File: config.mk
export PLATFORM = asap7
export DESIGN_NAME = uart_tx_cfg
export DESIGN_NICKNAME = d
export VERILOG_FILES = /design/src/rtl/uart_tx_cfg.sv
export SDC_FILE = /design/constraint.sdc
export NUM_CORES = 1
export LEC_CHECK = 0
export ABC_AREA = 1
export BUFFER_PORTS_ARGS = -buffer_cell BUFx2_ASAP7_75t_R
export CORE_ASPECT_RATIO = 0.9
export CORE_MARGIN = 0.75
export CORE_UTILIZATION = 61
export CORNER = TC
export CTS_CLUSTER_SIZE = 30
export DETAILED_ROUTE_END_ITERATION = 10
export PLACE_DENSITY_LB_ADDON = 0.2
export SYNTH_ARGS = -nofsm -noshare
export SYNTH_HDL_FRONTEND = slang
export SYNTH_SLANG_ARGS = --single-unit
File: constraint.sdc
# times in ps, capacitances in fF
create_clock -name clk -period 480 [get_ports clk]
set_input_delay 72 -clock clk [delete_from_list [all_inputs] [get_ports clk]]
set_output_delay 72 -clock clk [all_outputs]
set_load 0.5 [all_outputs]
File: src/rtl/uart_tx_cfg.sv
// Runtime-configurable UART transmitter with an integrated transmit FIFO.
// Every frame latches its own word, width, parity, stop count and divisor when
// it leaves the FIFO, so producers may reconfigure at any time without
// corrupting the frame currently on the wire. Frames run back to back with no
// idle gap, and a break request holds TXD low between frames.
module uart_tx_cfg #(
   parameter int MaxDataBits = 9,
   parameter int FifoDepth   = 8,
   parameter int DivWidth    = 16
) (
   input  logic                         clk,
   input  logic                         rst,
   input  logic [DivWidth-1:0]          cfg_div,
   input  logic [3:0]                   cfg_data_bits,
   input  logic [1:0]                   cfg_parity,
   input  logic                         cfg_stop2,
   input  logic                         tx_break,
   input  logic [MaxDataBits-1:0]       data_in,
   input  logic                         data_in_valid,
   output logic                         data_in_ready,
   output logic                         out_bit,
   output logic                         busy,
   output logic [$clog2(FifoDepth):0]   fifo_level
);

   localparam int AW = $clog2(FifoDepth);
   localparam int LW = AW + 1;

   if (MaxDataBits < 5 || MaxDataBits > 9) begin : g_bad_data_bits
      $error("uart_tx_cfg: MaxDataBits must lie in [5,9]");
   end
   if (FifoDepth < 2 || (FifoDepth & (FifoDepth - 1)) != 0) begin : g_bad_depth
      $error("uart_tx_cfg: FifoDepth must be a power of two and at least 2");
   end

   typedef enum logic [2:0] {IDLE, START, DATA, PARITY, STOP, BREAK} state_t;

   // Out-of-range widths snap to the nearest legal width.
   function automatic logic [3:0] clamp_bits(input logic [3:0] b);
      if (b < 4'd5)                       return 4'd5;
      else if (b > 4'(MaxDataBits))       return 4'(MaxDataBits);
      else                                return b;
   endfunction

   // Parity covers only the configured low n bits; odd mode inverts.
   function automatic logic parity_bit(input logic [MaxDataBits-1:0] w,
                                       input logic [3:0]             n,
                                       input logic                   odd);
      logic [MaxDataBits-1:0] mask;
      mask = ~({MaxDataBits{1'b1}} << n);
      return (^(w & mask)) ^ odd;
   endfunction

   logic [MaxDataBits-1:0] mem [FifoDepth];
   logic [AW-1:0]          wr_ptr, rd_ptr;
   logic                   push, pop, fifo_empty;

   logic [MaxDataBits-1:0] f_word;
   logic [3:0]             f_bits;
   logic                   f_par_en, f_par_odd, f_stop2;
   logic [DivWidth-1:0]    f_div;

   state_t                 state, state_nx;
   logic [DivWidth-1:0]    div_cnt;
   logic [3:0]             bit_idx, bit_idx_nx;
   logic                   stop_cnt, stop_cnt_nx;
   logic                   out_nx;
   logic                   bit_done;
   logic [MaxDataBits-1:0] word_nx_sh;

   assign data_in_ready = (fifo_level != LW'(FifoDepth));
   assign push          = data_in_valid && data_in_ready;
   assign fifo_empty    = (fifo_level == '0);
   assign busy          = (state != IDLE) || !fifo_empty;
   assign bit_done      = (div_cnt == f_div);
   assign word_nx_sh    = f_word >> (bit_idx + 4'd1);

   // FIFO storage: data only, contents are irrelevant once the pointers reset.
   always_ff @(posedge clk) begin
      if (push) mem[wr_ptr] <= data_in;
   end

   // FIFO pointers and occupancy; simultaneous push and pop cancel out.
   always_ff @(posedge clk or posedge rst) begin
      if (rst) begin
         wr_ptr     <= '0;
         rd_ptr     <= '0;
         fifo_level <= '0;
      end else begin
         if (push) wr_ptr <= wr_ptr + 1'b1;
         if (pop)  rd_ptr <= rd_ptr + 1'b1;
         case ({push, pop})
            2'b10:   fifo_level <= fifo_level + 1'b1;
            2'b01:   fifo_level <= fifo_level - 1'b1;
            default: fifo_level <= fifo_level;
         endcase
      end
   end

   // Snapshot the head word and the live configuration as a frame starts.
   always_ff @(posedge clk) begin
      if (pop) begin
         f_word    <= mem[rd_ptr];
         f_bits    <= clamp_bits(cfg_data_bits);
         f_par_en  <= (cfg_parity == 2'b01) || (cfg_parity == 2'b10);
         f_par_odd <= (cfg_parity == 2'b10);
         f_stop2   <= cfg_stop2;
         f_div     <= cfg_div;
      end
   end

   // Frame sequencer: next state, next TXD level and the FIFO pop request.
   always_comb begin
      state_nx    = state;
      out_nx      = out_bit;
      bit_idx_nx  = bit_idx;
      stop_cnt_nx = stop_cnt;
      pop         = 1'b0;
      case (state)
         IDLE: begin
            if (tx_break) begin
               state_nx = BREAK;
               out_nx   = 1'b0;
            end else if (!fifo_empty) begin
               pop      = 1'b1;
               state_nx = START;
               out_nx   = 1'b0;
            end else begin
               out_nx   = 1'b1;
            end
         end
         START: begin
            if (bit_done) begin
               state_nx   = DATA;
               bit_idx_nx = '0;
               out_nx     = f_word[0];
            end
         end
         DATA: begin
            if (bit_done) begin
               if (bit_idx == f_bits - 4'd1) begin
                  if (f_par_en) begin
                     state_nx = PARITY;
                     out_nx   = parity_bit(f_word, f_bits, f_par_odd);
                  end else begin
                     state_nx    = STOP;
                     stop_cnt_nx = 1'b0;
                     out_nx      = 1'b1;
                  end
               end else begin
                  bit_idx_nx = bit_idx + 4'd1;
                  out_nx     = word_nx_sh[0];
               end
            end
         end
         PARITY: begin
            if (bit_done) begin
               state_nx    = STOP;
               stop_cnt_nx = 1'b0;
               out_nx      = 1'b1;
            end
         end
         STOP: begin
            if (bit_done) begin
               if (f_stop2 && !stop_cnt) begin
                  stop_cnt_nx = 1'b1;
               end else if (tx_break) begin
                  state_nx = BREAK;
                  out_nx   = 1'b0;
               end else if (!fifo_empty) begin
                  // Chain straight into the next start bit, no idle cycle.
                  pop      = 1'b1;
                  state_nx = START;
                  out_nx   = 1'b0;
               end else begin
                  state_nx = IDLE;
                  out_nx   = 1'b1;
               end
            end
         end
         BREAK: begin
            if (!tx_break) begin
               state_nx = IDLE;
               out_nx   = 1'b1;
            end else begin
               out_nx   = 1'b0;
            end
         end
         default: begin
            state_nx = IDLE;
            out_nx   = 1'b1;
         end
      endcase
   end

   // Sequencer state and the registered TXD pin.
   always_ff @(posedge clk or posedge rst) begin
      if (rst) begin
         state    <= IDLE;
         out_bit  <= 1'b1;
         bit_idx  <= '0;
         stop_cnt <= 1'b0;
      end else begin
         state    <= state_nx;
         out_bit  <= out_nx;
         bit_idx  <= bit_idx_nx;
         stop_cnt <= stop_cnt_nx;
      end
   end

   // Bit-time divider: restarts on every state entry and every bit boundary.
   always_ff @(posedge clk or posedge rst) begin
      if (rst) begin
         div_cnt <= '0;
      end else if (state_nx != state || bit_done || state == IDLE || state == BREAK) begin
         div_cnt <= '0;
      end else begin
         div_cnt <= div_cnt + 1'b1;
      end
   end

endmodule

==> summary.txt, run 1 <==
Logic synthesis
  – Compound-Gate Fraction of Synth Area: 24.0%
  – Synth Warn #: 1
  – Syn avg cell area: 0.131 um2
  – Register area share after synthesis: 41.4%
  – Adder-Cell Fraction of Synth Area: 0.194%
  – Asr flop ratio synth: 25.2%
  – Main combinational cell family by area after synthesis: compound AO/OA/AOI/OAI gates
  – Mapped Area: 105 um2
  – Yosys top cell area share: 28.8%
  – Cells after Synth: 801
  – Synth cell types: 32
  – Xor/xnor share of the synthesized area: under 10%
  – Main flop type after synthesis: DFFHQNx1
  – Synth top area cells: DFFHQNx1 (29%), AO21x1 (17%), DFFASRHQNx1 (13%)
  – Synth area leader: DFFHQNx1
  – Top post-synthesis cells by count: AO21x1 (205), NOR2x1 (124), DFFHQNx1 (104), INVx1 (67), NAND2x1 (38)
  – Flops & latches, synth: 139
  – Most frequent cell after synthesis: AO21x1
  – Simple-Gate Fraction of Synth Area: 22.5%

Timing
  – Fmax: approximately 2600 MHz
  – Final max-slew violation count: 0
  – TNS Setup: 0 ps
  – Period minus WS final: 380 ps
  – Worst rel slew slack: 19.7%
  – Fin Hold WS: 7.59 ps
  – Hold violation count in the final report: 0
  – Fin worst setup slack: 100 ps
  – RSZ-0062 raised after global routing: no
  – Final setup vio count: 0
  – Clock Skew: 5.89 ps
  – Final worst path period share: 79.1%
  – Worst Tran Pin Value: 257 ps

Drt
  – DRC Markers: 0
  – Antenna-violating nets left: 0
  – WL per Instance: approximately 1.8 um
  – Routed via count: 6761
  – Drt first pass iters: 4
  – Total Wirelength: 1760 um
  – Vias per cell: between 6 and 7
  – 1st-iter DRT viols: 111

Clock network
  – Deepest clock path buffer count: 2
  – Cts repair resizes: 0
  – Root buffer cell: BUFx4
  – H-tree Lvls: 4
  – Clock Latency Late Sink: 85 ps
  – Hold Buf Count CTS: 0
  – Post CTS Setup Buffer Count: 0
  – Inserted Clock Buffers: 17
  – CTS tree: done
  – Clock transition at path regs: between 15 and 20 ps
  – Clock Sinks: 139

Pwr
  – Design Power: ~2.0 mW
  – Pwr per Cell Area: 17200 nW/um2
  – VDD IR-drop max: 5.10 mV
  – Leak Pwr: between 80 and 90 nW

Place
  – GPL Wtd Cong: between 0.5 and 0.6
  – DP Wirelength: 1260 um
  – DP Cell Count: 939
  – Port bufs: 42
  – Pre-CTS setup slack: 104 ps

Floorplan
  – Die area: around 210 um2
  – Starting Density: between 60% and 70%
  – Core Rows: 45
  – I/O pin count: 43
  – Die Wd: 15.3 um
  – Core ar.: 168 um2
  – Die height: 14.0 um

Finish
  – Area Overhead vs Synth: 10.8%
  – Post-Layout Cell Count: slightly below 1000
  – Nets: roughly 910
  – Antenna cells: 0
  – Fillers: ~870
  – Layout cell share with drive strength beyond 1: between 10% and 20%

Global routing
  – First-pass GRT wire length: 2920 um
  – Vias in the first global route: 6567
  – GRT Total Usage: 10.6%
  – Grt ovf: 0
  – Largest net degree at the start of global routing: 39

Setup path
  – Worst Path Arrival: 443 ps
  – Req. time, crit path: 543 ps
  – CP max FO: 7
  – CP Class: flop to flop
  – CP Launch Type: flop
  – Crit end category: flop

Outcome
  – Status: finished, final reports clean

Flow run
  – # Max-Cap Violations: 0

Hold path
  – HP Class: primary input to async pin
flip-flops by register name, indices dropped and copies added (netlist names):
register and count:
f_par_odd 1, div_cnt 16, out_bit 1, mem 72
stop_cnt 1, fifo_level 4, f_div 16, f_stop2 1
f_par_en 1, f_word 9, wr_ptr 3, state 3
rd_ptr 3, f_bits 4, bit_idx 4
cells in the final DEF, fill, tap and decap left out, drive strengths merged:
| cell type | instances |
|---|---|
| OR4 | 1 |
| OA21 | 10 |
| OAI21 | 29 |
| NOR3 | 4 |
| NAND2 | 45 |
| NOR2 | 134 |
| OAI22 | 4 |
| XNOR2 | 6 |
| BUF | 75 |
| DFFASRHQN | 35 |
| AO22 | 1 |
| OA22 | 1 |
| TIEHI | 35 |
| OR3 | 3 |
| DFFHQN | 104 |
| AND3 | 29 |
| AO21 | 205 |
| AOI21 | 13 |
| XOR2 | 35 |
| AND2 | 19 |
| INV | 74 |
| FA | 1 |
| AOI22 | 4 |
| CKINVDC | 2 |
| AND4 | 2 |
| NAND3 | 10 |
kinds of logic (layout without fill, tap and decap cells):
| logic type | count (synthesis) | in the layout |
|---|---|---|
| adders and majority gates | 1 | 1 |
| other | 1 | 35 |
| buffers and inverters | 105 | 151 |
| AOI/OAI and AO/OA | 267 | 267 |
| and+or+nand+nor | 247 | 247 |
| DFF | 139 | 139 |
| xor gates and xnor gates | 41 | 41 |
critical path, stage by stage (launching register included):
cell	delay [ps]
DFFASRHQNx1	80
XOR2x2	46
NOR2x2	15
NAND2x2	13
NOR2x2	14
NAND2x2	23
OAI21x1	25
NAND2x2	21
NOR2x2	18
FAx1	26
XOR2x2	31
NAND2x1	10
OA21x2	22
NAND2x2	10
path summary, 6_finish.rpt:
path	from	endpoint	slack, ps	depth (start not counted)
setup / recovery	div_cnt[10]	fifo_level[2]	100	13
hold / removal	rst	fifo_level[3]	8	2
min in group clk	cfg_div[8]	f_div[8]	8	2
max in group asynchronous	rst	div_cnt[13]	376	3
hold reg to reg	f_word[1]	f_word[1]	52	1
setup reg to reg	div_cnt[10]	fifo_level[2]	100	13
power by group:
| group | leakage [nW] | internal, mW | switching (mW) |
|---|---|---|---|
| clock | 8.62 | 0.231 | 0.144 |
| combinational | 49.6 | 0.464 | 0.429 |
| sequential | 29.3 | 0.601 | 0.135 |
| total | 87.6 | 1.30 | 0.709 |
final cells by class:
cell class              instances  area [um2]  area share (%)
clock buffers                  25        5.16            4.42
clock inverters                 7        1.14           0.975
inverters                      69        3.05            2.61
multi-input cells             556        55.8            47.8
flip-flops and latches        139        43.6            37.4
well taps                      90        2.62            2.25
tie cells                      35        1.53            1.31
repair buffers                 50        3.76            3.22
metrics by stage:
stage / cell area (um2) / util (%)
5_1_grt: 117 / 69.5
3_5_place_dp: 110 / 65.7
4_1_cts: 117 / 69.5
3_3_place_gp: 110 / 65.7
2_1_floorplan: 107 / -
6_report: 117 / 69.5
per-layer routing:
metal  wire [um]  share of wire (%)  global-route usage [%]  up-vias
M1             -                  -                       -     2727
M2           644                 37                    23.6     3620
M3           896                 51                    22.0      356
M4           179                 10                    3.35       58
M5            44                2.5                    2.48        0
M6             0                  0                       0        0
M7             0                  0                       0        -
Power figures use the tool's default switching activity.
==> run 2, diff against run 1 <==
--- a/config.mk
+++ b/config.mk
@@ -5,11 +5,11 @@
 export SDC_FILE = /design/constraint.sdc
 export NUM_CORES = 1
 export LEC_CHECK = 0
-export ABC_AREA = 1
+export ABC_AREA = 0
 export BUFFER_PORTS_ARGS = -buffer_cell BUFx2_ASAP7_75t_R
 export CORE_ASPECT_RATIO = 0.9
 export CORE_MARGIN = 0.75
-export CORE_UTILIZATION = 61
+export CORE_UTILIZATION = 55
 export CORNER = TC
 export CTS_CLUSTER_SIZE = 30
 export DETAILED_ROUTE_END_ITERATION = 10
==> constraint.sdc (replaced) <==
# times in ps, capacitances in fF
create_clock -name clk -period 310 [get_ports clk]
set_input_delay 46.5 -clock clk [delete_from_list [all_inputs] [get_ports clk]]
set_output_delay 46.5 -clock clk [all_outputs]
set_load 0.5 [all_outputs]
==> run 2 against run 1 <==
Net effect: the flow now finishes with violations (setup timing); fmax grew 0.42%; routed wire length grew 28%; worst hold slack lost 1.4 ps; clock power grew 52%; register-to-register slack lost 170 ps; sequential power grew 53%; critical path type unchanged; critical endpoint is now fifo_level[1].
==> summary.txt, run 2 <==
Outcome
  – Status: finished, violations left
  – Failing checks: setup timing

Clock network
  – H-tree Lvls: 4
  – Deepest clock path buffer count: 2
  – Clock Sinks: 139
  – Root buffer cell: BUFx4
  – Clock transition at path regs: 17 ps
  – CTS tree: done
  – Inserted Clock Buffers: 17
  – Clock Latency Late Sink: 85 ps

Setup path
  – CP max FO: 3
  – Req. time, crit path: 386 ps
  – Crit end category: flop
  – Worst Path Arrival: roughly 450 ps
  – CP Class: flop to flop
  – Worst reg2reg path depth: 11
  – RR Endpoint: fifo_level[1]
  – Reg-to-Reg Start: div_cnt[7]
  – CP Launch Type: flop
  – R2R Setup Slk: -68 ps

Timing
  – Worst Tran Pin Value: approximately 120 ps
  – Fin Hold WS: 6.17 ps
  – Hold violation count in the final report: 0
  – Final worst path period share: 122%
  – Worst rel slew slack: 61.7%
  – Period minus WS final: roughly 380 ps
  – Fin worst setup slack: -68.2 ps
  – Final max-slew violation count: 0
  – TNS Setup: -1505 ps
  – Clock Skew: about 8 ps
  – Fmax: 2640 MHz
  – RSZ-0062 raised after global routing: yes
  – Final setup vio count: 94

Drt
  – Antenna-violating nets left: 0
  – DR WL M4: 274 um
  – Routed via count: 7853
  – Total Wirelength: 2260 um
  – 1st-iter DRT viols: 220
  – M2 wire length: 788 um
  – WL per Instance: 2.04 um
  – Drt first pass iters: 4
  – Vias per cell: just over 7
  – M3 wire length: around 1200 um
  – DRC Markers: 0

Pwr
  – Net switching power figure: 1.08 mW
  – Pwr per Cell Area: 25000 nW/um2
  – Clock power frac: 17.5%
  – Leak Pwr: between 100 and 150 nW
  – Pint: 2.17 mW
  – VDD IR-drop max: 7.07 mV
  – Sw Ratio: 33.3%
  – Combinational share of power: 47.9%
  – Design Power: approximately 3.3 mW
  – Seq pwr share: between 30% and 40%

Floorplan
  – Die Wd: between 15 and 20 um
  – Core Rows: 47
  – Die area: 229 um2
  – Starting Density: 56.1%
  – Die height: 14.4 um
  – Core ar.: 182 um2
  – I/O pin count: 43

Finish
  – Antenna cells: 0
  – Max reg flops: 72
  – Core Util, Final: roughly 71%
  – Post-Layout Cell Count: 1107
  – Fillers: 862
  – Layout cell share with drive strength beyond 1: roughly two fifths
  – Top Registers: mem x72, div_cnt x16, f_div x16
  – Finished Cell Area: 130 um2
  – Area Overhead vs Synth: 27.0%
  – Most common cell after layout, fill and taps aside: AO21x1
  – Nets: 1037
  – Top reg by flops: mem
  – Commonest cells after routing, fill and taps aside: AO21x1 (113), DFFHQNx1 (104), BUFx3 (98)

Hold path
  – HP Class: primary input to flop
  – Worst Hold Path EP: f_bits[1]
  – Hold-critical path depth: 3
  – Hold Startpoint: cfg_data_bits[1]

Logic synthesis
  – Cells after Synth: 776
  – Most frequent cell after synthesis: AO21x1
  – Synth cell types: 33
  – Top post-synthesis cells by count: AO21x1 (113), DFFHQNx1 (104), NOR2x1 (89), INVx1 (70), NAND2x1 (53)
  – Main flop type after synthesis: DFFHQNx1
  – Flops & latches, synth: ~140
  – Syn avg cell area: roughly 0.13 um2
  – Yosys top cell area share: roughly 30%
  – Synth area leader: DFFHQNx1
  – Mapped Area: 102 um2
  – Register area share after synthesis: 42.6%
  – Asr flop ratio synth: approximately a quarter
  – Synth Warn #: 1
  – Synth top area cells: DFFHQNx1 (30%), DFFASRHQNx1 (13%), AO21x1 (9.7%)

Place
  – Port bufs: 42
  – Pre-CTS setup slack: -74.6 ps
  – DP Cell Count: 994
  – DP Wirelength: 1370 um
  – Post-place instance area: ~120 um2
  – GPL Wtd Cong: 0.561

Flow run
  – # Max-Cap Violations: 0

Global routing
  – GRT Total Usage: approximately 11%
  – First-pass GRT wire length: 3330 um
  – Largest net degree at the start of global routing: 36
  – Grt ovf: 0
  – Vias in the first global route: around 7000
-- run 2: changes by cell type in the layout (fill, tap and decap cells not counted), moves of 12 or more --
cell	previous run	this run
OA211x2	0	43
BUFx2	43	87
OA21x2	10	22
XNOR2x2	6	31
BUFx3	8	98
OR3x1	3	25
BUFx6f	0	26
XOR2x2	31	7
NAND2x1	38	51
AO21x1	205	113
NOR2x1	124	84
-- run 2: area by class of cell --
type / count / area (um2) / area share [%]
Tie cell: 35 / 1.53 / 1.18
Clock inverter: 6 / 0.510 / 0.393
Clock buffer: 26 / 5.19 / 3.99
Multi-Input combinational cell: 520 / 53.5 / 41.1
Tap cell: 94 / 2.74 / 2.11
Sequential cell: 139 / 43.6 / 33.5
Inverter: 70 / 3.08 / 2.37
Timing Repair Buffer: 217 / 19.9 / 15.3
-- run 2: kinds of logic (layout without fill, tap and decap cells) --
family	count (synthesis)	after routing	share of synthesized area [%]
and+or+nand+nor	265	265	23.5
other	1	35	0.0427
buffers and inverters	117	319	6.34
adders and majority gates	1	1	0.199
xor gates and xnor gates	38	38	5.96
AOI/OAI and AO/OA	215	216	21.4
DFF	139	139	42.6
-- run 2: worst max-delay path: stages, from the launching register on --
cell,delay (ps)
DFFASRHQNx1,64
XNOR2x2,33
AND4x1,30
AND5x1,39
AND2x2,23
OA21x2,23
AND2x4,20
FAx1,46
BUFx3,26
NAND2x1,8
AO21x1,20
OA211x2,35
-- run 2: layer usage --
layer	share of wire (%)	global-route usage, %	up-vias
M1	-	-	3032
M2	35	26.0	4205
M3	51	23.5	558
M4	12	2.70	58
M5	1.8	2.35	0
M6	0	0	0
M7	0	0	-
-- run 2: power by group through the flow --
stage | Combinational (mW) | Sequential [mW] | Clock (mW)
after global routing | 1.63 | 1.14 | 0.590
final | 1.56 | 1.13 | 0.570
after floorplan | 1.16 | 1.12 | 0
after global placement | 1.41 | 1.13 | 0
after CTS | 1.48 | 1.12 | 0.571
after detailed placement | 1.43 | 1.13 | 0
-- run 2: worst max path at each step --
stage / startpoint / to / slack, ps / cells after the start
after detailed placement: div_cnt[7] / fifo_level[1] / -75 / 11
after CTS: div_cnt[7] / fifo_level[1] / -70 / 11
after floorplan: div_cnt[1] / fifo_level[1] / -106 / 12
after global routing: div_cnt[7] / fifo_level[1] / -81 / 11
final: div_cnt[7] / fifo_level[1] / -68 / 11
after global placement: div_cnt[7] / fifo_level[1] / -70 / 11
-- run 2: timing repair --
action / 4_1_cts / 5_1_grt
setup endpoints to repair: 63 / 129
hold endpoints to repair: 94 / 0
pin swaps: 11 / 9
cloned: 5 / 15
gates resized for setup: 15 / 53
hold buffers: 45 / 0
setup buffers: 9 / 10
==> run 3, diff against run 2 <==
--- a/config.mk
+++ b/config.mk
@@ -14,6 +14,7 @@
 export CTS_CLUSTER_SIZE = 30
 export DETAILED_ROUTE_END_ITERATION = 10
 export PLACE_DENSITY_LB_ADDON = 0.2
+export REMOVE_ABC_BUFFERS = 1
 export SYNTH_ARGS = -nofsm -noshare
 export SYNTH_HDL_FRONTEND = slang
 export SYNTH_SLANG_ARGS = --single-unit
==> run 3 against run 2 <==
Net effect: clock skew shrank 1.8 ps; critical endpoint unchanged; clock power grew 7.5%; via count grew 1.7%; non-clock buffer count grew 21; cell area grew 2.5%; worst hold slack lost 3.4 ps; die area is the same; sequential share of layout area shrank 0.81 points; the run still ends with setup timing unresolved; total power grew 3.0%.
==> summary.txt, run 3 (synthesis gave the netlist of run 2 again) <==
Setup path
  – Crit end category: flop
  – Cell Chain, Critical Path: XNOR2x2, AND4x1, AND5x1, AND2x2, OA21x2, AND2x4, FAx1, BUFx3, NAND2x1, AO21x1, OA211x2
  – CP Launch Type: flop
  – R2R Setup Slk: -83 ps
  – RR Endpoint: fifo_level[1]
  – CP peak stage delay: 64 ps
  – CP Class: flop to flop
  – Worst reg2reg path depth: 11
  – CP max FO: 2
  – Reg-to-Reg Start: div_cnt[12]
  – Worst Path Arrival: 458 ps
  – Req. time, crit path: about 380 ps
  – CP max stage cell: DFFASRHQNx1

Timing
  – Fin Hold WS: 2.72 ps
  – Final setup vio count: 86
  – Final max-slew violation count: 0
  – Final worst path period share: 127%
  – Fmax: around 2500 MHz
  – Period minus WS final: a little under 400 ps
  – Clock Skew: 6.02 ps
  – Worst rel slew slack: between 50% and 60%
  – TNS Setup: -2327 ps
  – Worst Tran Pin Value: 151 ps
  – RSZ-0062 raised after global routing: yes
  – Fin worst setup slack: -82.9 ps
  – Hold violation count in the final report: 0

Pwr
  – Seq pwr share: 33.4%
  – VDD IR-drop max: 7.62 mV
  – Pint: 2.24 mW
  – Net switching power figure: 1.11 mW
  – Combinational share of power: 48.3%
  – Pwr per Cell Area: about 25000 nW/um2
  – Leak Pwr: 123 nW
  – Sw Ratio: approximately a third
  – Clock power frac: a little under a fifth
  – Design Power: about 3.4 mW

Finish
  – Max reg flops: 72
  – Most common cell after layout, fill and taps aside: AO21x1
  – Area Overhead vs Synth: 30.2%
  – Nets: 1057
  – Finished Cell Area: 133 um2
  – Layout cell share with drive strength beyond 1: 41.3%
  – Top Registers: mem x72, div_cnt x16, f_div x16
  – Commonest cells after routing, fill and taps aside: AO21x1 (113), BUFx3 (105), DFFHQNx1 (103)
  – Core Util, Final: between 70 and 80%
  – Post-Layout Cell Count: about 1100
  – Antenna cells: 0
  – Top reg by flops: mem

Drt
  – Vias per cell: about 7.1
  – Total Wirelength: 2210 um
  – Antenna-violating nets left: 0
  – Routed via count: 7989
  – M3 wire length: about 1100 um
  – Drt first pass iters: 6
  – M2 wire length: 818 um
  – DRC Markers: 0
  – 1st-iter DRT viols: 162
  – DR WL M4: between 200 and 250 um
  – WL per Instance: 1.97 um

Hold path
  – HP Class: primary input to flop
  – Hold-critical path depth: 4
  – Hold Startpoint: cfg_parity[0]
  – Worst Hold Path EP: f_par_odd

Global routing
  – GRT Total Usage: a little under an eighth
  – Grt ovf: 0
  – Largest net degree at the start of global routing: 27
  – Vias in the first global route: ~7500
  – First-pass GRT wire length: 3520 um

Place
  – DP Wirelength: between 1000 and 1500 um
  – Pre-CTS setup slack: -83.0 ps
  – GPL Wtd Cong: 0.577
  – Port bufs: 42
  – Post-place instance area: 116 um2
  – DP Cell Count: ~1000

Clock network
  – CTS tree: done
  – Clock Sinks: 139
  – H-tree Lvls: 4
  – Deepest clock path buffer count: 2
  – Clock Latency Late Sink: around 86 ps
  – Root buffer cell: BUFx4
  – Inserted Clock Buffers: 17
  – Clock transition at path regs: 16 ps

Floorplan
  – I/O pin count: 43
  – Starting Density: 56.1%
  – Core ar.: 182 um2
  – Core Rows: 47
  – Die area: 229 um2
  – Die Wd: 15.9 um
  – Die height: 14.4 um

Outcome
  – Failing checks: setup timing
  – Status: finished, violations left

Flow run
  – # Max-Cap Violations: 0
[run 3: cell count changes in the layout (fill, tap and decap cells not counted), sizes merged]
| cell | before | now |
|---|---|---|
| CKINVDC | 0 | 1 |
| OAI21 | 20 | 19 |
| BUF | 243 | 262 |
[run 3: metal layers]
layer,track usage [%],vias up,part of all wire [%]
M1,-,3069,-
M2,28.0,4322,37
M3,24.2,523,50
M4,2.93,75,10
M5,3.01,0,2.4
M6,0,0,0
M7,0,-,0
[run 3: area by class of cell]
class | count | area, um2
Sequential cell | 139 | 43.6
Timing Repair Buffer | 238 | 22.8
Tie cell | 35 | 1.53
Fill cell | 818 | 49.0
Tap cell | 94 | 2.74
Clock inverter | 7 | 0.948
Clock buffer | 24 | 5.39
Inverter | 70 | 3.06
Multi-Input combinational cell | 519 | 53.1
[run 3: how the worst max path moves through the flow]
stage | cells after the start | endpoint | from
after floorplan | 10 | fifo_level[1] | div_cnt[1]
after global placement | 10 | fifo_level[1] | div_cnt[12]
after detailed placement | 10 | fifo_level[1] | div_cnt[12]
after CTS | 11 | fifo_level[1] | div_cnt[5]
after global routing | 11 | fifo_level[1] | div_cnt[12]
final | 11 | fifo_level[1] | div_cnt[12]
[run 3: timing repair]
item,in CTS,in global routing
setup buffers,26,11
pin swaps,43,16
resized for setup,56,22
setup endpoints to repair,63,137
hold buffers,47,2
cloned,6,3
endpoints found under the hold margin,105,2
[run 3: critical path: cells and delay by family, from the launching register on]
| family | cells | cell delay (ps) |
|---|---|---|
| compound gates | 3 | 72 |
| buf+inv | 1 | 27 |
| flops | 1 | 64 |
| fa+ha+maj | 1 | 44 |
| xor+xnor | 1 | 34 |
| simple gates | 5 | 133 |
[run 3: power by group through the flow]
stage	logic, mW	registers [mW]	clock network [mW]
finish	1.62	1.12	0.613
global route	1.69	1.13	0.632
CTS	1.57	1.12	0.613
detailed placement	1.43	1.13	0
global placement	1.41	1.13	0
floorplan	1.04	1.19	0
